The PDK used here is ASAP7 with modified .lib files: the timing, capacitance and power values were changed, while the .lef, .gds and wire RC files are unchanged. All results below are for the modified .lib, and differ from what the original PDK gives.

`src/rtl/mdu_pkg.sv`:
```
// Shared types and constants for the multiply/divide unit: opcode and
// sequencer state encodings plus the default watchdog limit.
package mdu_pkg;

    typedef enum logic [1:0] {
        MUL    = 2'b00,
        MULH   = 2'b01,
        MULHSU = 2'b10,
        MULHU  = 2'b11
    } mul_op_e;

    typedef enum logic [1:0] {
        S_IDLE,
        S_BUSY,
        S_DONE,
        S_DRAIN
    } seq_state_e;

    // Default multiplier watchdog limit and the counter width that covers it.
    localparam int unsigned MDU_TIMEOUT = 40;
    localparam int unsigned MDU_CNT_W   = 6;

endpackage

```
`src/rtl/mdu_timeout_cnt.sv`:
```
// Saturating watchdog counter: clear has priority over enable, and expired
// stays high once the count reaches TIMEOUT.
module mdu_timeout_cnt
    import mdu_pkg::*;
#(
    parameter int unsigned CNT_W   = MDU_CNT_W,
    parameter int unsigned TIMEOUT = MDU_TIMEOUT
) (
    input  logic clk,
    input  logic rst,
    input  logic clr,
    input  logic en,
    output logic expired
);

    localparam logic [CNT_W-1:0] LIMIT = CNT_W'(TIMEOUT);

    logic [CNT_W-1:0] cnt_q;
    logic [CNT_W-1:0] cnt_d;

    assign expired = (cnt_q >= LIMIT);

    // Next count: clear, else increment until the limit is reached.
    always_comb begin
        cnt_d = cnt_q;
        if (clr) begin
            cnt_d = '0;
        end else if (en && !expired) begin
            cnt_d = cnt_q + 1'b1;
        end
    end

    // Count register with synchronous reset.
    always_ff @(posedge clk) begin
        if (rst) begin
            cnt_q <= '0;
        end else begin
            cnt_q <= cnt_d;
        end
    end

endmodule

```
`src/rtl/mdu_mul_sequencer.sv`:
```
// Sequencer between the execute stage and the shared iterative multiplier:
// latches the request, pulses start, stalls the front end until the product
// returns, absorbs E-stage flushes and bounds latency with a watchdog.
module mdu_mul_sequencer
    import mdu_pkg::*;
#(
    parameter int unsigned TIMEOUT = MDU_TIMEOUT,
    parameter int unsigned CNT_W   = MDU_CNT_W
) (
    input  logic        clk,
    input  logic        rst,
    input  logic        mul_req,
    input  logic [1:0]  mul_opcode,
    input  logic [31:0] operand1,
    input  logic [31:0] operand2,
    input  logic        flush_e,
    output logic        mult_start,
    output logic [1:0]  mult_op,
    output logic [31:0] mult_a,
    output logic [31:0] mult_b,
    input  logic        mult_done,
    input  logic [31:0] mult_result,
    output logic        stall,
    output logic        result_valid,
    output logic [31:0] result,
    output logic        timeout_err
);

    seq_state_e  state_q, state_d;
    logic        mult_start_q, mult_start_d;
    mul_op_e     op_q, op_d;
    logic [31:0] a_q, a_d;
    logic [31:0] b_q, b_d;
    logic [31:0] result_q, result_d;
    logic        result_valid_q, result_valid_d;
    logic        timeout_err_q, timeout_err_d;

    logic        wd_clr;
    logic        wd_en;
    logic        wd_expired;

    mdu_timeout_cnt #(
        .CNT_W   (CNT_W),
        .TIMEOUT (TIMEOUT)
    ) u_wd (
        .clk     (clk),
        .rst     (rst),
        .clr     (wd_clr),
        .en      (wd_en),
        .expired (wd_expired)
    );

    assign mult_start   = mult_start_q;
    assign mult_op      = op_q;
    assign mult_a       = a_q;
    assign mult_b       = b_q;
    assign result       = result_q;
    assign result_valid = result_valid_q;
    assign timeout_err  = timeout_err_q;

    // Front-end hold: a request being accepted, any in-flight multiply, or a
    // new request waiting behind a drain.
    assign stall = ((state_q == S_IDLE) && mul_req && !flush_e)
                 || (state_q == S_BUSY)
                 || ((state_q == S_DRAIN) && mul_req);

    // Next-state and registered-output logic. The watchdog counts every BUSY
    // cycle from the start cycle, so it reads TIMEOUT at T+1+TIMEOUT.
    always_comb begin
        state_d        = state_q;
        mult_start_d   = 1'b0;
        op_d           = op_q;
        a_d            = a_q;
        b_d            = b_q;
        result_d       = result_q;
        result_valid_d = 1'b0;
        timeout_err_d  = 1'b0;
        wd_clr         = 1'b0;
        wd_en          = 1'b0;

        case (state_q)
            S_IDLE: begin
                if (mul_req && !flush_e) begin
                    op_d         = mul_op_e'(mul_opcode);
                    a_d          = operand1;
                    b_d          = operand2;
                    mult_start_d = 1'b1;
                    wd_clr       = 1'b1;
                    state_d      = S_BUSY;
                end
            end
            S_BUSY: begin
                wd_en = 1'b1;
                if (mult_start_q) begin
                    // Start cycle: any mult_done here is stale and ignored.
                    if (flush_e) begin
                        wd_clr  = 1'b1;
                        state_d = S_DRAIN;
                    end
                end else if (flush_e) begin
                    if (mult_done) begin
                        state_d = S_IDLE;
                    end else begin
                        wd_clr  = 1'b1;
                        state_d = S_DRAIN;
                    end
                end else if (mult_done) begin
                    result_d       = mult_result;
                    result_valid_d = 1'b1;
                    state_d        = S_DONE;
                end else if (wd_expired) begin
                    result_d       = '0;
                    result_valid_d = 1'b1;
                    timeout_err_d  = 1'b1;
                    state_d        = S_DONE;
                end
            end
            S_DONE: begin
                state_d = S_IDLE;
            end
            S_DRAIN: begin
                wd_en = 1'b1;
                if (mult_done || wd_expired) begin
                    state_d = S_IDLE;
                end
            end
            default: begin
                state_d = S_IDLE;
            end
        endcase
    end

    // State and output registers with synchronous reset.
    always_ff @(posedge clk) begin
        if (rst) begin
            state_q        <= S_IDLE;
            mult_start_q   <= 1'b0;
            op_q           <= MUL;
            a_q            <= '0;
            b_q            <= '0;
            result_q       <= '0;
            result_valid_q <= 1'b0;
            timeout_err_q  <= 1'b0;
        end else begin
            state_q        <= state_d;
            mult_start_q   <= mult_start_d;
            op_q           <= op_d;
            a_q            <= a_d;
            b_q            <= b_d;
            result_q       <= result_d;
            result_valid_q <= result_valid_d;
            timeout_err_q  <= timeout_err_d;
        end
    end

endmodule

```
`config.mk`:
```
export PLATFORM = asap7
export DESIGN_NAME = mdu_mul_sequencer
export DESIGN_NICKNAME = d
export VERILOG_FILES = /design/src/rtl/mdu_pkg.sv /design/src/rtl/mdu_timeout_cnt.sv /design/src/rtl/mdu_mul_sequencer.sv
export SDC_FILE = /design/constraint.sdc
export NUM_CORES = 1
export LEC_CHECK = 0
export BUFFER_PORTS_ARGS = -buffer_cell BUFx3_ASAP7_75t_R
export CELL_PAD_IN_SITES_DETAIL_PLACEMENT = 0
export CELL_PAD_IN_SITES_GLOBAL_PLACEMENT = 2
export CORE_MARGIN = 1.5
export CORE_UTILIZATION = 30
export CORNER = WC
export DETAILED_ROUTE_END_ITERATION = 12
export PLACE_DENSITY_LB_ADDON = 0.1
export SETUP_SLACK_MARGIN = 2.0
export SYNTH_ARGS = -nofsm -noshare
export SYNTH_HDL_FRONTEND = slang
export SYNTH_SLANG_ARGS = --single-unit
export WC_NLDM_LIB_FILES = /design/modified/asap7sc7p5t_AO_RVT_SS_nldm_211120.lib /design/modified/asap7sc7p5t_INVBUF_RVT_SS_nldm_220122.lib /design/modified/asap7sc7p5t_OA_RVT_SS_nldm_211120.lib /design/modified/asap7sc7p5t_SIMPLE_RVT_SS_nldm_211120.lib /design/modified/asap7sc7p5t_SEQ_RVT_SS_nldm_220123.lib
```
`constraint.sdc`:
```
# times in ps, capacitances in fF
create_clock -name clk -period 365 [get_ports clk]
set_input_delay 18.25 -clock clk [delete_from_list [all_inputs] [get_ports clk]]
set_output_delay 18.25 -clock clk [all_outputs]
set_load 1 [all_outputs]
```
`asap7_excerpts/config.mk`:
```
# Some lines of asap7/config.mk
# The design's config.mk overrides what is set with ?=.
export DONT_USE_CELLS          = *x1p*_ASAP7* *xp*_ASAP7*
export DONT_USE_CELLS          += SDF* ICG*
export IO_PLACER_H             ?= M4
export IO_PLACER_V             ?= M5
export PLACE_DENSITY ?= 0.60
export MIN_ROUTING_LAYER       ?= M2
export MIN_CLK_ROUTING_LAYER   ?= M4
export MAX_ROUTING_LAYER       ?= M7
```
`asap7_excerpts/tech.lef`:
```
# Some lines of asap7/lef/asap7_tech_1x_201209.lef
LAYER M1
  TYPE ROUTING ;
  DIRECTION VERTICAL ;
  PITCH 0.036 ;
  WIDTH 0.018 ;
END M1
LAYER M2
  TYPE ROUTING ;
  DIRECTION HORIZONTAL ;
  WIDTH 0.018 ;
  PITCH 0.045 0.036 ;
END M2
LAYER M3
  TYPE ROUTING ;
  DIRECTION VERTICAL ;
  PITCH 0.036 ;
  WIDTH 0.018 ;
END M3
LAYER M4
  TYPE ROUTING ;
  DIRECTION HORIZONTAL ;
  PITCH 0.048 ;
  WIDTH 0.024 ;
END M4
LAYER M5
  TYPE ROUTING ;
  DIRECTION VERTICAL ;
  PITCH 0.048 ;
  WIDTH 0.024 ;
END M5
LAYER M6
  TYPE ROUTING ;
  DIRECTION HORIZONTAL ;
  PITCH 0.064 ;
  WIDTH 0.032 ;
END M6
LAYER M7
  TYPE ROUTING ;
  DIRECTION VERTICAL ;
  PITCH 0.064 ;
  WIDTH 0.032 ;
  TYPE ROUTING ;
  DIRECTION VERTICAL ;
END M7
# Some lines of asap7/lef/asap7sc7p5t_28_R_1x_220121a.lef
SITE asap7sc7p5t
  CLASS CORE ;
  SIZE 0.054 BY 0.270 ;
END asap7sc7p5t
```
`asap7_excerpts/setRC.tcl`:
```
# Some lines of asap7/setRC.tcl
# Resistance in kohm and capacitance in fF, per um of wire. Final timing uses extracted values instead.
set_layer_rc -layer M2 -resistance 4.62311E-02 -capacitance 1.84542E-01
set_layer_rc -layer M3 -resistance 3.63251E-02 -capacitance 1.53955E-01
set_layer_rc -layer M4 -resistance 2.03083E-02 -capacitance 1.89434E-01
set_layer_rc -layer M5 -resistance 1.93005E-02 -capacitance 1.71593E-01
set_layer_rc -layer M6 -resistance 1.18619E-02 -capacitance 1.76146E-01
set_layer_rc -layer M7 -resistance 1.25311E-02 -capacitance 1.47030E-01
set_wire_rc -signal -resistance 3.23151E-02 -capacitance 1.73323E-01
set_wire_rc -clock -resistance 5.13971E-02 -capacitance 1.44549E-01
```
`asap7_excerpts/modified/cells.lib`:
```
/* Modified .lib (not the original ASAP7 values) */
/* Excerpt of the modified library that the flow read. Cells: for some kinds of gate, the type with
   the most total area after synthesis of run 1. Some cells of the worst setup path after synthesis
   of run 1 are included. Some of that path's arcs have their delay table, with only the index
   points near the path's slews and loads. Where several tables fit an arc's edges, the slowest sets
   its delay; tables that set no delay on this path are left out. Further tables are examples, with
   their first few index points only. All files have the units and conditions of the first. Other
   cells, attributes and tables are omitted. */
/* /design/modified/asap7sc7p5t_AO_RVT_SS_nldm_211120.lib (modified) */
library (asap7sc7p5t_AO_RVT_SS_nldm_211120) {
  delay_model : table_lookup;
  capacitive_load_unit (1,ff);
  leakage_power_unit : "1pW";
  time_unit : "1ps";
  voltage_unit : "1V";
  nom_voltage : 0.63;
  lu_table_template (delay_template_7x7_x1) {
    variable_1 : input_net_transition;
    variable_2 : total_output_net_capacitance;
  }
  power_lut_template (power_template_7x7_x1) {
    variable_1 : input_transition_time;
    variable_2 : total_output_net_capacitance;
  }
  cell (AO22x1_ASAP7_75t_R) {
    area : 0.13122;
    leakage_power () {
      value : 860.768;
    }
    pin (Y) {
      direction : output;
      function : "(A1 * A2) + (B1 * B2)";
      internal_power () {
        related_pin : "B2";
        when : "(!A1 * !A2 * B1)";
        rise_power (power_template_7x7_x1) {
          index_1 ("5, 10");
          index_2 ("0.72, 1.44");
          values ( \
            "0.118504, 0.122925", \
            "0.116266, 0.120416" \
          );
        }
      }
    }
    pin (A1) {
      direction : input;
      capacitance : 0.260561;
    }
    pin (A2) {
      direction : input;
      capacitance : 0.285509;
    }
    pin (B1) {
      direction : input;
      capacitance : 0.277358;
    }
    pin (B2) {
      direction : input;
      capacitance : 0.296536;
    }
  }
  cell (AOI21x1_ASAP7_75t_R) {
    area : 0.11664;
    pin (Y) {
      direction : output;
      function : "(!A1 * !B) + (!A2 * !B)";
      timing () {
        related_pin : "A1";
        timing_sense : negative_unate;
        timing_type : combinational;
        cell_fall (delay_template_7x7_x1) {
          index_1 ("40, 80");
          index_2 ("1.44, 2.88, 5.76");
          values ( \
            "24.0848, 30.9727, 43.0323", \
            "32.0231, 41.3172, 56.0708" \
          );
        }
      }
    }
    pin (A1) {
      direction : input;
      capacitance : 0.772088;
    }
    pin (A2) {
      direction : input;
      capacitance : 0.664014;
    }
    pin (B) {
      direction : input;
      capacitance : 0.799762;
    }
  }
}
/* /design/modified/asap7sc7p5t_INVBUF_RVT_SS_nldm_220122.lib (modified) */
library (asap7sc7p5t_INVBUF_RVT_SS_nldm_211120) {
  lu_table_template (delay_template_7x7_x1) {
    variable_1 : input_net_transition;
    variable_2 : total_output_net_capacitance;
  }
  cell (BUFx3_ASAP7_75t_R) {
    area : 0.08748;
    leakage_power () {
      value : 1046.67;
    }
    pin (Y) {
      direction : output;
      function : "A";
      timing () {
        related_pin : "A";
        timing_sense : positive_unate;
        timing_type : combinational;
        cell_rise (delay_template_7x7_x1) {
          index_1 ("5, 10, 20");
          index_2 ("1.44, 2.88");
          values ( \
            "21.6123, 25.3873", \
            "23.3848, 27.1437", \
            "27.1431, 30.8771" \
          );
        }
      }
    }
    pin (A) {
      direction : input;
      capacitance : 0.387887;
    }
  }
  cell (INVx1_ASAP7_75t_R) {
    area : 0.04374;
    leakage_power () {
      value : 509.154;
    }
    pin (Y) {
      direction : output;
      function : "!A";
      timing () {
        related_pin : "A";
        timing_sense : negative_unate;
        timing_type : combinational;
        cell_rise (delay_template_7x7_x1) {
          index_1 ("5, 10, 20");
          index_2 ("0.72, 1.44, 2.88");
          values ( \
            "10.4328, 15.3545, 25.0726", \
            "12.2908, 17.2464, 26.9757", \
            "15.9705, 21.0302, 30.7814" \
          );
        }
      }
    }
    pin (A) {
      direction : input;
      capacitance : 0.549828;
    }
  }
}
/* /design/modified/asap7sc7p5t_OA_RVT_SS_nldm_211120.lib (modified) */
library (asap7sc7p5t_OA_RVT_SS_nldm_211120) {
  lu_table_template (delay_template_7x7_x1) {
    variable_1 : input_net_transition;
    variable_2 : total_output_net_capacitance;
  }
  power_lut_template (power_template_7x7_x1) {
    variable_1 : input_transition_time;
    variable_2 : total_output_net_capacitance;
  }
  cell (OA211x2_ASAP7_75t_R) {
    area : 0.11664;
    pin (Y) {
      direction : output;
      function : "(A1 * B * C) + (A2 * B * C)";
      timing () {
        related_pin : "C";
        timing_sense : positive_unate;
        timing_type : combinational;
        when : "(A1 * A2 * B)";
        cell_fall (delay_template_7x7_x1) {
          index_1 ("20, 40");
          index_2 ("1.44, 2.88");
          values ( \
            "57.243, 63.2205", \
            "64.2947, 70.2386" \
          );
        }
      }
    }
    pin (A1) {
      direction : input;
      capacitance : 0.447993;
    }
    pin (A2) {
      direction : input;
      capacitance : 0.476589;
    }
    pin (B) {
      direction : input;
      capacitance : 0.361293;
    }
    pin (C) {
      direction : input;
      capacitance : 0.371404;
    }
  }
  cell (OA21x2_ASAP7_75t_R) {
    area : 0.10206;
    leakage_power () {
      value : 1023.23;
    }
    pin (Y) {
      direction : output;
      function : "(A1 * B) + (A2 * B)";
      internal_power () {
        related_pin : "B";
        when : "(!A1 * A2)";
        rise_power (power_template_7x7_x1) {
          index_1 ("5, 10, 20");
          index_2 ("1.44, 2.88");
          values ( \
            "0.130771, 0.136516", \
            "0.128942, 0.134484", \
            "0.125851, 0.13087" \
          );
        }
      }
    }
    pin (A1) {
      direction : input;
      capacitance : 0.507875;
    }
    pin (A2) {
      direction : input;
      capacitance : 0.537495;
    }
    pin (B) {
      direction : input;
      capacitance : 0.526292;
    }
  }
}
/* /design/modified/asap7sc7p5t_SIMPLE_RVT_SS_nldm_211120.lib (modified) */
library (asap7sc7p5t_SIMPLE_RVT_SS_nldm_211120) {
  lu_table_template (delay_template_7x7_x1) {
    variable_1 : input_net_transition;
    variable_2 : total_output_net_capacitance;
  }
  cell (AND4x1_ASAP7_75t_R) {
    area : 0.10206;
    leakage_power () {
      value : 871.542;
    }
    pin (Y) {
      direction : output;
      function : "(A * B * C * D)";
      timing () {
        related_pin : "A";
        timing_sense : positive_unate;
        timing_type : combinational;
        cell_rise (delay_template_7x7_x1) {
          index_1 ("5, 10, 20");
          index_2 ("0.72, 1.44, 2.88");
          values ( \
            "31.738, 37.0147, 45.9692", \
            "32.5792, 37.8371, 46.7248", \
            "34.4802, 39.7427, 48.6427" \
          );
        }
      }
    }
    pin (A) {
      direction : input;
      capacitance : 0.470102;
    }
    pin (B) {
      direction : input;
      capacitance : 0.4343;
    }
    pin (C) {
      direction : input;
      capacitance : 0.431213;
    }
    pin (D) {
      direction : input;
      capacitance : 0.447509;
    }
  }
  cell (NAND2x1_ASAP7_75t_R) {
    area : 0.08748;
    leakage_power () {
      value : 713.93;
    }
    pin (Y) {
      direction : output;
      function : "(!A) + (!B)";
      timing () {
        related_pin : "A";
        timing_sense : negative_unate;
        timing_type : combinational;
        cell_rise (delay_template_7x7_x1) {
          index_1 ("5, 10");
          index_2 ("0.72, 1.44");
          values ( \
            "18.4174, 24.2573", \
            "20.4404, 26.3304" \
          );
        }
      }
    }
    pin (A) {
      direction : input;
      capacitance : 0.878654;
    }
    pin (B) {
      direction : input;
      capacitance : 0.878222;
    }
  }
  cell (NOR2x1_ASAP7_75t_R) {
    area : 0.08748;
    leakage_power () {
      value : 973.822;
    }
    pin (Y) {
      direction : output;
      function : "(!A * !B)";
      timing () {
        related_pin : "A";
        timing_sense : negative_unate;
        timing_type : combinational;
        cell_rise (delay_template_7x7_x1) {
          index_1 ("5, 10");
          index_2 ("0.72, 1.44");
          values ( \
            "10.598, 14.132", \
            "11.8384, 15.3987" \
          );
        }
      }
    }
    pin (A) {
      direction : input;
      capacitance : 0.648741;
    }
    pin (B) {
      direction : input;
      capacitance : 0.659401;
    }
  }
  cell (OR3x1_ASAP7_75t_R) {
    area : 0.08748;
    leakage_power () {
      value : 805.166;
    }
    pin (Y) {
      direction : output;
      function : "(A) + (B) + (C)";
    }
    pin (A) {
      direction : input;
      capacitance : 0.549179;
    }
    pin (B) {
      direction : input;
      capacitance : 0.510903;
    }
    pin (C) {
      direction : input;
      capacitance : 0.511424;
    }
  }
  cell (OR4x1_ASAP7_75t_R) {
    area : 0.10206;
    pin (Y) {
      direction : output;
      function : "(A) + (B) + (C) + (D)";
      timing () {
        related_pin : "D";
        timing_sense : positive_unate;
        timing_type : combinational;
        cell_fall (delay_template_7x7_x1) {
          index_1 ("20, 40, 80, 160");
          index_2 ("0.72, 1.44");
          values ( \
            "59.1079, 65.3627", \
            "62.2629, 68.5249", \
            "67.6902, 74.032", \
            "74.4714, 81.1349" \
          );
        }
      }
    }
    pin (A) {
      direction : input;
      capacitance : 0.553988;
    }
    pin (B) {
      direction : input;
      capacitance : 0.50988;
    }
    pin (C) {
      direction : input;
      capacitance : 0.505853;
    }
    pin (D) {
      direction : input;
      capacitance : 0.524946;
    }
  }
  cell (XOR2x2_ASAP7_75t_R) {
    area : 0.16038;
    leakage_power () {
      value : 1217.87;
    }
    pin (Y) {
      direction : output;
      function : "(A * !B) + (!A * B)";
      timing () {
        related_pin : "A";
        timing_sense : positive_unate;
        timing_type : combinational;
        when : "!B";
        cell_rise (delay_template_7x7_x1) {
          index_1 ("5, 10, 20");
          index_2 ("1.44, 2.88");
          values ( \
            "33.0445, 39.1523", \
            "34.5016, 40.5963", \
            "37.0116, 43.1061" \
          );
        }
      }
    }
    pin (A) {
      direction : input;
      capacitance : 0.711694;
    }
    pin (B) {
      direction : input;
      capacitance : 0.756971;
    }
  }
}
/* /design/modified/asap7sc7p5t_SEQ_RVT_SS_nldm_220123.lib (modified) */
library (asap7sc7p5t_SEQ_RVT_SS_nldm_220123) {
  lu_table_template (delay_template_7x7) {
    variable_1 : input_net_transition;
    variable_2 : total_output_net_capacitance;
  }
  power_lut_template (passive_power_template_7x1) {
    variable_1 : input_transition_time;
  }
  cell (DFFHQNx1_ASAP7_75t_R) {
    area : 0.2916;
    leakage_power () {
      value : 1763.01;
    }
    pin (QN) {
      direction : output;
      function : "IQN";
      timing () {
        related_pin : "CLK";
        timing_sense : non_unate;
        timing_type : rising_edge;
        cell_rise (delay_template_7x7) {
          index_1 ("5, 10");
          index_2 ("0.72, 1.44, 2.88");
          values ( \
            "73.716, 81.8921, 95.2801", \
            "75.6495, 83.8201, 97.2143" \
          );
        }
      }
    }
    pin (CLK) {
      direction : input;
      capacitance : 0.330512;
      internal_power () {
        when : "(!D * !QN)";
        fall_power (passive_power_template_7x1) {
          index_1 ("5, 10, 20");
          values ( \
            "0.374581, 0.372835, 0.369435" \
          );
        }
      }
    }
    pin (D) {
      direction : input;
      capacitance : 0.388297;
    }
    ff (IQN,IQNN) {
      clocked_on : "CLK";
      next_state : "!D";
    }
  }
}
```
The following results are with the modified .lib, not the original.
# Cells and area after synthesis of run 1, for the excerpt's cell types
# synth_cells_by_type
cell_type	count	area_um2
DFFHQNx1	109	31.784
AO22x1	67	8.792
OA21x2	67	6.838
INVx1	107	4.680
BUFx3	48	4.199
AND4x1	33	3.368
NAND2x1	4	0.350
OA211x2	3	0.350
OR3x1	4	0.350
NOR2x1	2	0.175
XOR2x2	1	0.160
AOI21x1	1	0.117
OR4x1	1	0.102
other types (12)	80	6.969
total	527	68.234

# Slew, load and delay along the worst setup path after synthesis of run 1
# Ideal clock, no wire load.
# synth_path_start
kind	register to register
launch_clock_arrival_ps	0.0
# synth_path_arcs
cell_type	arc	edges	input_transition_ps	output_load_fF	arc_delay_ps	t_out_ps
DFFHQNx1	CLK -> QN	rise -> rise	0.0	2.87	93.3	93.3
AOI21x1	A1 -> Y	rise -> fall	62.8	5.68	50.1	143.4
OR4x1	D -> Y	fall -> fall	64.3	1.24	70.1	213.5
OA211x2	C -> Y	fall -> fall	28.2	1.41	60.0	273.5
OA221x2	A2 -> Y	fall -> fall	23.1	0.38	52.0	325.5
# synth_capture
t_arrival_ps	325.5
required_ps	354.7
setup_slack_ps	29.1

The following results are with the modified .lib, not the original.
==> results by group, run 1 <==
STA
  • Max-slew violation count: 0
  • Minimum clock period: 349 ps
  • Worst Skew: 5.11 ps
  • Final period utilization: 95.5%
  • Max-slew headroom: 59.6%
  • Worst Max-Slew Pin Slew: 129 ps
  • Sum Neg Setup Slack: 0 ps
  • Setup Viol. Count Final: 0
  • RSZ-0062 raised after global routing: yes
  • Final hold violation count: 0
  • F_max: 2.87 GHz

Synthesis
  • Flops & latches, synth: 109
  • Number of library cell types mapped by synthesis: 25
  • Most frequent cell after synthesis: DFFHQNx1
  • Cell taking the most area after synthesis: DFFHQNx1
  • Area share of the largest cell type after synthesis: 46.6%
  • Largest cells by area after synthesis: DFFHQNx1 47%, AO22x1 13%, OA21x2 10%
  • Cells after Synth: 527
  • Top FF cell, synth: DFFHQNx1
  • Cell area after synthesis: 68.2 um2
  • Post-synthesis net count: 630
  • Synth Area per Inst: 0.129 um2
  • Yosys warns: 1
  • Synth cell count leaders: 109 x DFFHQNx1, 107 x INVx1, 67 x AO22x1, 67 x OA21x2, 51 x BUFx2
  • Register area share after synthesis: 46.6%
  • FFs w/ async S/R, synth: 0%

Floorplan
  • Die span in x: 18.1 um
  • Cell Rows: 55
  • Die height: 18.1 um
  • Initial core utilization: 30.5%
  • Full die area: 327 um2
  • CORE AREA: 224 um2
  • Ports: 205

Detailed routing
  • Initial drt markers: 128
  • Vias per inst: 5.70
  • WL/cell: 1.81 um
  • First-pass DRT Iterations: 4
  • DRT Wirelength: 1.90 mm
  • DR DRC count: 0
  • Antenna-violating nets left: 0
  • Vias: 5971

Clock tree
  • Num Clock Sinks: 109
  • CTS tree: done
  • H-tree levels: 3
  • Insertion delay to the later sink of the worst-skew pair: 90 ps
  • CTS Buf Count: 9
  • Reg clk slew, reported paths: 41 ps
  • CTS Root Cell: BUFx4
  • Bufs on Longest Clock Path: 2

Final layout
  • Area grow syn2layout: 54.8%
  • Fillers: 1205
  • Ant diodes: 0
  • Fin area: 106 um2
  • Nets: 1036
  • FF+latch area: 31.8 um2
  • Fraction of layout cells with a size suffix above 1: 63.6%
  • Multi-input logic area: 23.1 um2

Min path
  • Worst min-delay path category: input port to register
  • Hold depth: 5

Setup path
  • Worst setup SP type: register
  • Endpoint type of the worst setup path: register
  • WP data required: 437 ps
  • Arrival time at the worst endpoint: 420 ps
  • Worst Path Max Fanout: 4
  • Crit Path Category: register to register
  • R2R setup slack: 16 ps
  • Reg2Reg Depth: 6

Placed design
  • HPWL after detailed placement: 1.27 mm
  • Port bufs: 204
  • GPL Wtd Cong: 0.525
  • Post-DP Area: 83.1 um2

GRT
  • Grt ovf: 0
  • Gr usage total: 6.68%
  • Pin count of the biggest net entering global routing: 45
  • First-pass GRT wire length: 2.77 mm
  • Vias in the first global route: 5456

Pwr
  • IR drop worst, VDD: 2030 uV
  • PD cells: 5610 mW/mm2
  • Static leakage power: 0.720 uW

Run
  • Max-Cap Viols: 0

Run status
  • Status: complete, no violations
## per-layer routing
metal | wire (um) | share of wire (%) | global-route usage, % | vias up
M3 | 892 | 47 | 13.0 | 302
M2 | 732 | 39 | 14.5 | 3068
M6 | 0 | 0 | 0 | 0
M4 | 169 | 8.9 | 2.86 | 112
M5 | 103 | 5.4 | 2.49 | 2
M7 | 0 | 0 | 0 | -
M1 | - | - | - | 2487
## final cells by class
class / count / share of cell area, %
inverters: 107 / 4.43
clock buffers: 12 / 1.48
flip-flops and latches: 109 / 30.1
repair buffers: 500 / 38.7
well taps: 110 / 3.04
multi-input cells: 206 / 21.9
clock inverters: 4 / 0.331
## cell families (layout without fill, tap and decap cells)
logic type      Yosys count  after routing  share of synthesized area [%]
compound gates          146            146                           25.3
xor+xnor                  1              1                          0.235
buf+inv                 212            623                           19.5
flops                   109            109                           46.6
simple gates             59             59                           8.40
## path summary, 6_finish.rpt
| kind | start | end |
|---|---|---|
| hold reg to reg | mult_b[30] | mult_b[30] |
| setup reg to reg | u_wd.cnt_q[4] | state_q[0] |
| setup / recovery | u_wd.cnt_q[4] | state_q[0] |
| hold / removal | flush_e | timeout_err |
## per-stage QoR
| step | std cells | hold WS (ps) | worst slack, ps | total power (uW) | utilization (%) |
|---|---|---|---|---|---|
| 2_1_floorplan | 527 | 41.9 | 29.1 | 378 | - |
| 3_5_place_dp | 753 | 43.9 | 16.0 | 418 | 37.2 |
| 5_1_grt | 1048 | -0.225 | 0.637 | 617 | 47.2 |
| 4_1_cts | 925 | -54.0 | 9.84 | 583 | 43.1 |
| 3_3_place_gp | 753 | 44.0 | 21.3 | 419 | 37.2 |
| 6_report | 1048 | 6.32 | 16.3 | 592 | 47.2 |
## cells in the final DEF (no fill, tap or decap), drive strengths merged
cell type  count
AND3           8
OR2            3
AND2           3
OR3            4
AOI21          1
NOR2           2
AO21           1
OA221          1
INV          111
NAND2          4
AO22          67
AND4          33
AOI211         2
DFFHQN       109
XOR2           1
OAI21          4
OR4            1
BUF          512
OA211          3
OA21          67
OR5            1
## critical path, stage by stage (launching register included)
cell,delay [ps]
DFFHQNx1,97
AOI21x1,27
BUFx6f,32
OR4x1,63
OA211x2,62
AOI211x1,20
BUFx2,28
## power by group
part	switching [uW]	internal, uW	total, uW
clock network	78.6	65.3	144
logic	65.0	116	182
registers	7.26	259	267
## state kept, by name, indices dropped and copies added (netlist names)
register,cells
mult_a,32
mult_b,32
result,32
u_wd.cnt_q,6
mult_op,2
state_q,2
mult_start,1
result_valid,1
timeout_err,1
## timing repair
action	in CTS	in global routing
hold buffers	156	121
hold endpoints to repair	108	57
setup buffers	1	2
resized for setup	0	2
endpoints found under the setup margin	1	15
pin swaps	0	2
No activity file was read; power rests on OpenSTA's default activity.
==> run 2, diff against run 1 <==
--- a/config.mk
+++ b/config.mk
@@ -5,11 +5,12 @@
 export SDC_FILE = /design/constraint.sdc
 export NUM_CORES = 1
 export LEC_CHECK = 0
+export ABC_AREA = 1
 export BUFFER_PORTS_ARGS = -buffer_cell BUFx3_ASAP7_75t_R
 export CELL_PAD_IN_SITES_DETAIL_PLACEMENT = 0
 export CELL_PAD_IN_SITES_GLOBAL_PLACEMENT = 2
 export CORE_MARGIN = 1.5
-export CORE_UTILIZATION = 30
+export CORE_UTILIZATION = 32
 export CORNER = WC
 export DETAILED_ROUTE_END_ITERATION = 12
 export PLACE_DENSITY_LB_ADDON = 0.1
The following results are with the modified .lib, not the original.
==> results by group, run 2 <==
Setup path
  • CP peak stage delay: 103 ps (+6 ps)
  • Crit-path cells: AND2x4, BUFx12f, AO21x1, BUFx3
  • Crit Path Category: register to output port
  • Endpoint type of the worst setup path: output port
  • Worst Path Max Fanout: 27 (+23)
  • CP top delay family: flip-flops
  • Arrival time at the worst endpoint: 324 ps (-96 ps)
  • WP data required: 347 ps (-90 ps)
  • Worst setup SP type: register
  • CP bufs+invs: 2 (unchanged)
  • Slowest cell on crit path: DFFHQNx1

Synthesis
  • Register area share after synthesis: 38.1% (-8.5 points)
  • Post-synthesis xor/xnor area fraction: 0.577% (+0.34 points)
  • Synth Area per Inst: 0.126 um2 (-2.7%)
  • Top FF cell, synth: DFFHQNx1
  • Simple-gate area share of the yosys netlist: 34.5% (+26 points)
  • FFs w/ async S/R, synth: 0% (unchanged)
  • Post-synthesis adder-cell area fraction: 0% (unchanged)
  • Post-synthesis net count: 765 (+21%)
  • Largest family of logic cells by synthesized area: simple AND/OR/NAND/NOR gates
  • Cell area after synthesis: 83.4 um2 (+22%)
  • Synth cell count leaders: 116 x INVx1, 109 x DFFHQNx1, 89 x NOR2x1
  • Compound-Gate Fraction of Synth Area: 14.4% (-11 points)
  • Cells after Synth: 662 (+26%)
  • Area share of the largest cell type after synthesis: 38.1% (-8.5 points)
  • Number of library cell types mapped by synthesis: 20 (-20%)
  • Most frequent cell after synthesis: INVx1
  • Flops & latches, synth: 109 (unchanged)
  • Yosys warns: 1 (unchanged)
  • Largest cells by area after synthesis: DFFHQNx1 38%, NOR3x1 14%, NOR2x1 9.3%
  • Cell taking the most area after synthesis: DFFHQNx1

Pwr
  • Clock Power Share: 20.0% (-4.3 points)
  • Reg power frac: 41.5% (-3.5 points)
  • Static leakage power: 0.849 uW (+18%)
  • Combinational power share: 38.5% (+7.8 points)
  • Switch Pwr: 210 uW (+39%)
  • Internal power: 447 uW (+1.5%)
  • IR drop worst, VDD: 2060 uV (+1.4%)
  • Net Sw Frac: 31.9% (+6.4 points)
  • PD cells: 5540 mW/mm2 (-1.2%)

STA
  • Worst Max-Slew Pin Slew: 94.1 ps (-35.1 ps)
  • Final period utilization: 93.8% (-1.8 points)
  • Minimum clock period: 342 ps (-6.41 ps)
  • Max-slew headroom: 70.6% (+11 points)
  • Max-slew violation count: 0 (unchanged)
  • Setup Viol. Count Final: 0 (unchanged)
  • Sum Neg Setup Slack: 0 ps (unchanged)
  • Final hold violation count: 0 (unchanged)
  • Setup ws final: 22.7 ps (+6.41 ps)
  • Worst Skew: 6.46 ps (+1.36 ps)
  • F_max: 2.92 GHz (+1.9%)
  • RSZ-0062 raised after global routing: no

Detailed routing
  • DRT Wirelength: 2.18 mm (+15%)
  • First-pass DRT Iterations: 2 (-2)
  • Initial drt markers: 81 (-37%)
  • DR DRC count: 0 (unchanged)
  • Vias per inst: 5.85 (+2.6%)
  • Vias: 6851 (+15%)
  • Antenna-violating nets left: 0 (unchanged)
  • WL/cell: 1.86 um (+2.5%)

Final layout
  • Ant diodes: 0 (unchanged)
  • Nets: 1152 (+11%)
  • Fillers: 1391 (+15%)
  • Fraction of layout cells with a size suffix above 1: 52.4% (-11 points)
  • Most frequent cells in the layout: 206 x BUFx2, 204 x BUFx3, 115 x INVx1, 109 x DFFHQNx1, 89 x NOR2x1
  • Area grow syn2layout: 42.5%
  • Most common cell after layout, fill and taps aside: BUFx2

Run status
  • Status: complete, no violations

Clock tree
  • Insertion delay to the later sink of the worst-skew pair: 91 ps (about the same)
  • Num Clock Sinks: 109 (unchanged)
  • CTS tree: done
  • H-tree levels: 3 (unchanged)
  • Bufs on Longest Clock Path: 2 (unchanged)
  • CTS Buf Count: 9 (unchanged)
  • Reg clk slew, reported paths: 44 ps (+3 ps)
  • CTS Root Cell: BUFx4

Floorplan
  • CORE AREA: 256 um2 (+15%)
  • Cell Rows: 59 (+7.3%)
  • Full die area: 366 um2 (+12%)
  • Die height: 19.1 um (+5.9%)
  • Die span in x: 19.1 um (+5.9%)
  • Ports: 205 (unchanged)
  • Initial core utilization: 32.5% (+2.0 points)

Run
  • Max-Cap Viols: 0 (unchanged)

Placed design
  • HPWL after detailed placement: 1.50 mm (+18%)
  • GPL Wtd Cong: 0.537 (+2.2%)
  • Port bufs: 204 (unchanged)
  • Pre-CTS WS: 46.4 ps (+30.4 ps)

GRT
  • Gr usage total: 7.15% (+0.47 points)
  • Grt ovf: 0 (unchanged)
  • Pin count of the biggest net entering global routing: 45 (unchanged)
  • Vias in the first global route: 7073 (+30%)
  • First-pass GRT wire length: 3.44 mm (+24%)

Min path
  • Worst min-delay path category: input port to register
## run 2: through the flow
step,instance area (um2),hold WS [ps],util (%),std cells,power [uW]
finish,119,6.70,46.3,1172,658
global route,119,1.38,46.3,1172,686
CTS,118,-34.7,46.0,1162,662
detailed placement,102,61.7,39.9,951,509
global placement,102,61.4,39.9,951,508
floorplan,83.4,39.7,-,662,446
## run 2: cell type report
class	instances	area, um2	area share (%)
Sequential cell	109	31.8	26.8
Multi-Input combinational cell	383	41.3	34.7
Clock buffer	10	0.991	0.834
Timing Repair Buffer	426	35.4	29.8
Inverter	120	5.34	4.49
Clock inverter	6	0.598	0.503
Tap cell	118	3.44	2.90
## run 2: final timing paths
kind | slack (ps) | depth (start not counted) | from | end
setup reg to reg | 37 | 9 | state_q[1] | state_q[0]
hold reg to reg | 93 | 3 | result[16] | result[16]
setup / recovery | 23 | 4 | state_q[1] | stall
hold / removal | 7 | 5 | mult_done | result[4]
## run 2: logic make-up after synthesis
| family | Yosys count |
|---|---|
| and+or+nand+nor | 268 |
| buffers and inverters | 170 |
| AOI/OAI and AO/OA | 112 |
| DFF | 109 |
| xor gates and xnor gates | 3 |
## run 2: worst reg2reg max path, stage delays in order, from the launching register on
cell	delay, ps
DFFHQNx1	102
AND2x4	32
BUFx6f	48
INVx1	26
NOR2x1	13
NOR2x1	19
INVx1	17
NOR2x1	13
AOI21x1	15
BUFx2	26
## run 2: timing repair
| item | in CTS | in global routing |
|---|---|---|
| resized for setup | 0 | 1 |
| setup buffers | 0 | 0 |
| hold endpoints to repair | 109 | 5 |
| hold buffers | 195 | 10 |
| setup endpoints to repair | 0 | 1 |
## run 2: per-layer routing
layer	vias up	GRT usage (%)	wire length, um	share of wire (%)
M1	2847	-	-	-
M2	3572	14.8	876	40
M3	322	14.3	1010	46
M4	110	3.51	199	9.1
M5	0	2.24	94	4.3
M6	0	0	0	0
M7	-	0	0	0
## run 2: power groups by stage
stage	clock network, uW	logic, uW	registers, uW
after floorplan	0	165	282
after global placement	0	224	283
after detailed placement	0	226	284
after CTS	135	253	273
after global routing	142	269	275
final	131	254	273
==> run 3, diff against run 2 <==
--- a/config.mk
+++ b/config.mk
@@ -6,13 +6,13 @@
 export NUM_CORES = 1
 export LEC_CHECK = 0
 export ABC_AREA = 1
-export BUFFER_PORTS_ARGS = -buffer_cell BUFx3_ASAP7_75t_R
 export CELL_PAD_IN_SITES_DETAIL_PLACEMENT = 0
 export CELL_PAD_IN_SITES_GLOBAL_PLACEMENT = 2
 export CORE_MARGIN = 1.5
-export CORE_UTILIZATION = 32
+export CORE_UTILIZATION = 39
 export CORNER = WC
 export DETAILED_ROUTE_END_ITERATION = 12
+export DONT_BUFFER_PORTS = 1
 export PLACE_DENSITY_LB_ADDON = 0.1
 export SETUP_SLACK_MARGIN = 2.0
 export SYNTH_ARGS = -nofsm -noshare
The following results are with the modified .lib, not the original.
==> results by group, run 3 (synthesized netlist as in run 2, its figures left out) <==
Clock tree
  • Insertion delay to the later sink of the worst-skew pair: 90 ps (about the same)
  • Bufs on Longest Clock Path: 2 (unchanged)
  • H-tree levels: 3 (unchanged)
  • Num Clock Sinks: 109 (unchanged)
  • CTS tree: done
  • CTS Root Cell: BUFx4
  • CTS Buf Count: 9 (unchanged)
  • Reg clk slew, reported paths: 41 ps (-3 ps)

Detailed routing
  • Antenna-violating nets left: 0 (unchanged)
  • Vias per inst: 5.99 (+2.5%)
  • Initial drt markers: 51 (-37%)
  • DR DRC count: 0 (unchanged)
  • Vias: 6437 (-6.0%)
  • WL/cell: 1.88 um (+1.0%)
  • First-pass DRT Iterations: 4 (+2)
  • DRT Wirelength: 2.02 mm (-7.4%)

Floorplan
  • Cell Rows: 53 (-10%)
  • Full die area: 311 um2 (-15%)
  • Die span in x: 17.6 um (-7.9%)
  • Ports: 205 (unchanged)
  • Die height: 17.6 um (-7.9%)
  • CORE AREA: 209 um2 (-19%)
  • Initial core utilization: 40.0% (+7.4 points)

Placed design
  • Pre-CTS WS: 52.9 ps (+6.51 ps)
  • GPL Wtd Cong: 0.535 (-0.43%)
  • Port bufs: 0 (-100%)
  • HPWL after detailed placement: 1.34 mm (-11%)
  • Post-DP Area: 84.4 um2 (-17%)

STA
  • Sum Neg Setup Slack: 0 ps (unchanged)
  • Final hold violation count: 1 (+1)
  • Setup Viol. Count Final: 0 (unchanged)
  • F_max: 2.85 GHz (-2.3%)
  • Minimum clock period: 350 ps (+8.15 ps)
  • Worst Skew: 5.48 ps (-0.987 ps)
  • RSZ-0062 raised after global routing: no
  • Setup ws final: 14.6 ps (-8.15 ps)
  • Max-slew violation count: 0 (unchanged)
  • Final period utilization: 96.0% (+2.2 points)
  • Max-slew headroom: 51.0% (-20 points)
  • Min Hold Slack: -1.56 ps (-8.26 ps)
  • Worst Max-Slew Pin Slew: 157 ps (+62.8 ps)

Final layout
  • Nets: 1066 (-7.5%)
  • Post-layout util: 52.7% (+6.3 points)
  • Fin area: 110 um2 (-7.5%)
  • Area grow syn2layout: 31.8%
  • Ant diodes: 0 (unchanged)
  • Most common cell after layout, fill and taps aside: BUFx2
  • Most frequent cells in the layout: 318 x BUFx2, 115 x INVx1, 109 x DFFHQNx1, 89 x NOR2x1, 71 x NOR3x1
  • Fraction of layout cells with a size suffix above 1: 48.1% (-4.2 points)

Min path
  • Hold depth: 4 (-1)
  • Worst min-delay path category: input port to register

Setup path
  • Worst Path Max Fanout: 45 (+67%)
  • Arrival time at the worst endpoint: 423 ps (+99 ps)
  • Worst setup SP type: register
  • Crit Path Category: register to register
  • Reg2Reg Depth: 6 (-3)
  • WP data required: 437 ps (+90 ps)
  • Endpoint type of the worst setup path: register

Pwr
  • Static leakage power: 0.804 uW (-5.3%)
  • PD cells: 5890 mW/mm2 (+6.3%)
  • IR drop worst, VDD: 2460 uV (+20%)

Run
  • Max-Cap Viols: 0 (unchanged)

GRT
  • First-pass GRT wire length: 2.93 mm (-15%)
  • Vias in the first global route: 5703 (-19%)
  • Pin count of the biggest net entering global routing: 46 (+2.2%)
  • Gr usage total: 7.42% (+0.27 points)
  • Grt ovf: 0 (unchanged)

Run status
  • Status: complete, but fails checks
  • Failing checks: negative hold slack
[run 3: cell types whose count changed in the layout (fill, tap and decap cells not counted), sizes merged]
cell | before | now
INV | 126 | 124
BUF | 436 | 352
[run 3: final timing paths]
check,startpoint,end,slack [ps]
setup reg to reg,state_q[1],mult_b[19],15
setup / recovery,state_q[1],mult_b[19],15
hold reg to reg,u_wd.cnt_q[5],u_wd.cnt_q[5],97
hold / removal,flush_e,u_wd.cnt_q[0],-2
[run 3: cell type report]
| cell class | instances | area (um2) |
|---|---|---|
| Tap cell | 106 | 3.09 |
| Fill cell | 1164 | 98.8 |
| Sequential cell | 109 | 31.8 |
| Timing Repair Buffer | 340 | 26.6 |
| Clock inverter | 4 | 0.292 |
| Inverter | 120 | 5.35 |
| Clock buffer | 12 | 1.52 |
| Multi-Input combinational cell | 383 | 41.3 |
[run 3: through the flow]
step / cells / hold slack, ps / total power, uW
global placement: 738 / 26.9 / 458
global route: 1074 / 0.822 / 674
detailed placement: 738 / 28.3 / 459
CTS: 907 / -59.8 / 621
finish: 1074 / -1.56 / 647
floorplan: 662 / 39.7 / 446
[run 3: power breakdown]
part | switching (uW) | internal, uW
Combinational | 110 | 123
Sequential | 11.5 | 262
Clock | 77.0 | 62.3
Total | 199 | 447
[run 3: worst max-delay path: stages (launching register included)]
cell and delay [ps]:
DFFHQNx1 101, AND2x4 50, BUFx12f 50, AND3x1 36, BUFx2 25, OA21x2 27, BUFx2 24
[run 3: what timing repair did]
action / CTS / global route
hold buffers: 153 / 165
endpoints found under the hold margin: 109 / 75
setup buffers: 0 / 2
setup endpoints to repair: 0 / 21
[run 3: layer usage]
layer | track usage [%] | vias up | wire [um]
M3 | 13.4 | 322 | 942
M7 | 0 | - | 0
M2 | 15.3 | 3329 | 762
M6 | 0 | 0 | 0
M4 | 4.43 | 111 | 201
M1 | - | 2675 | -
M5 | 3.56 | 0 | 109
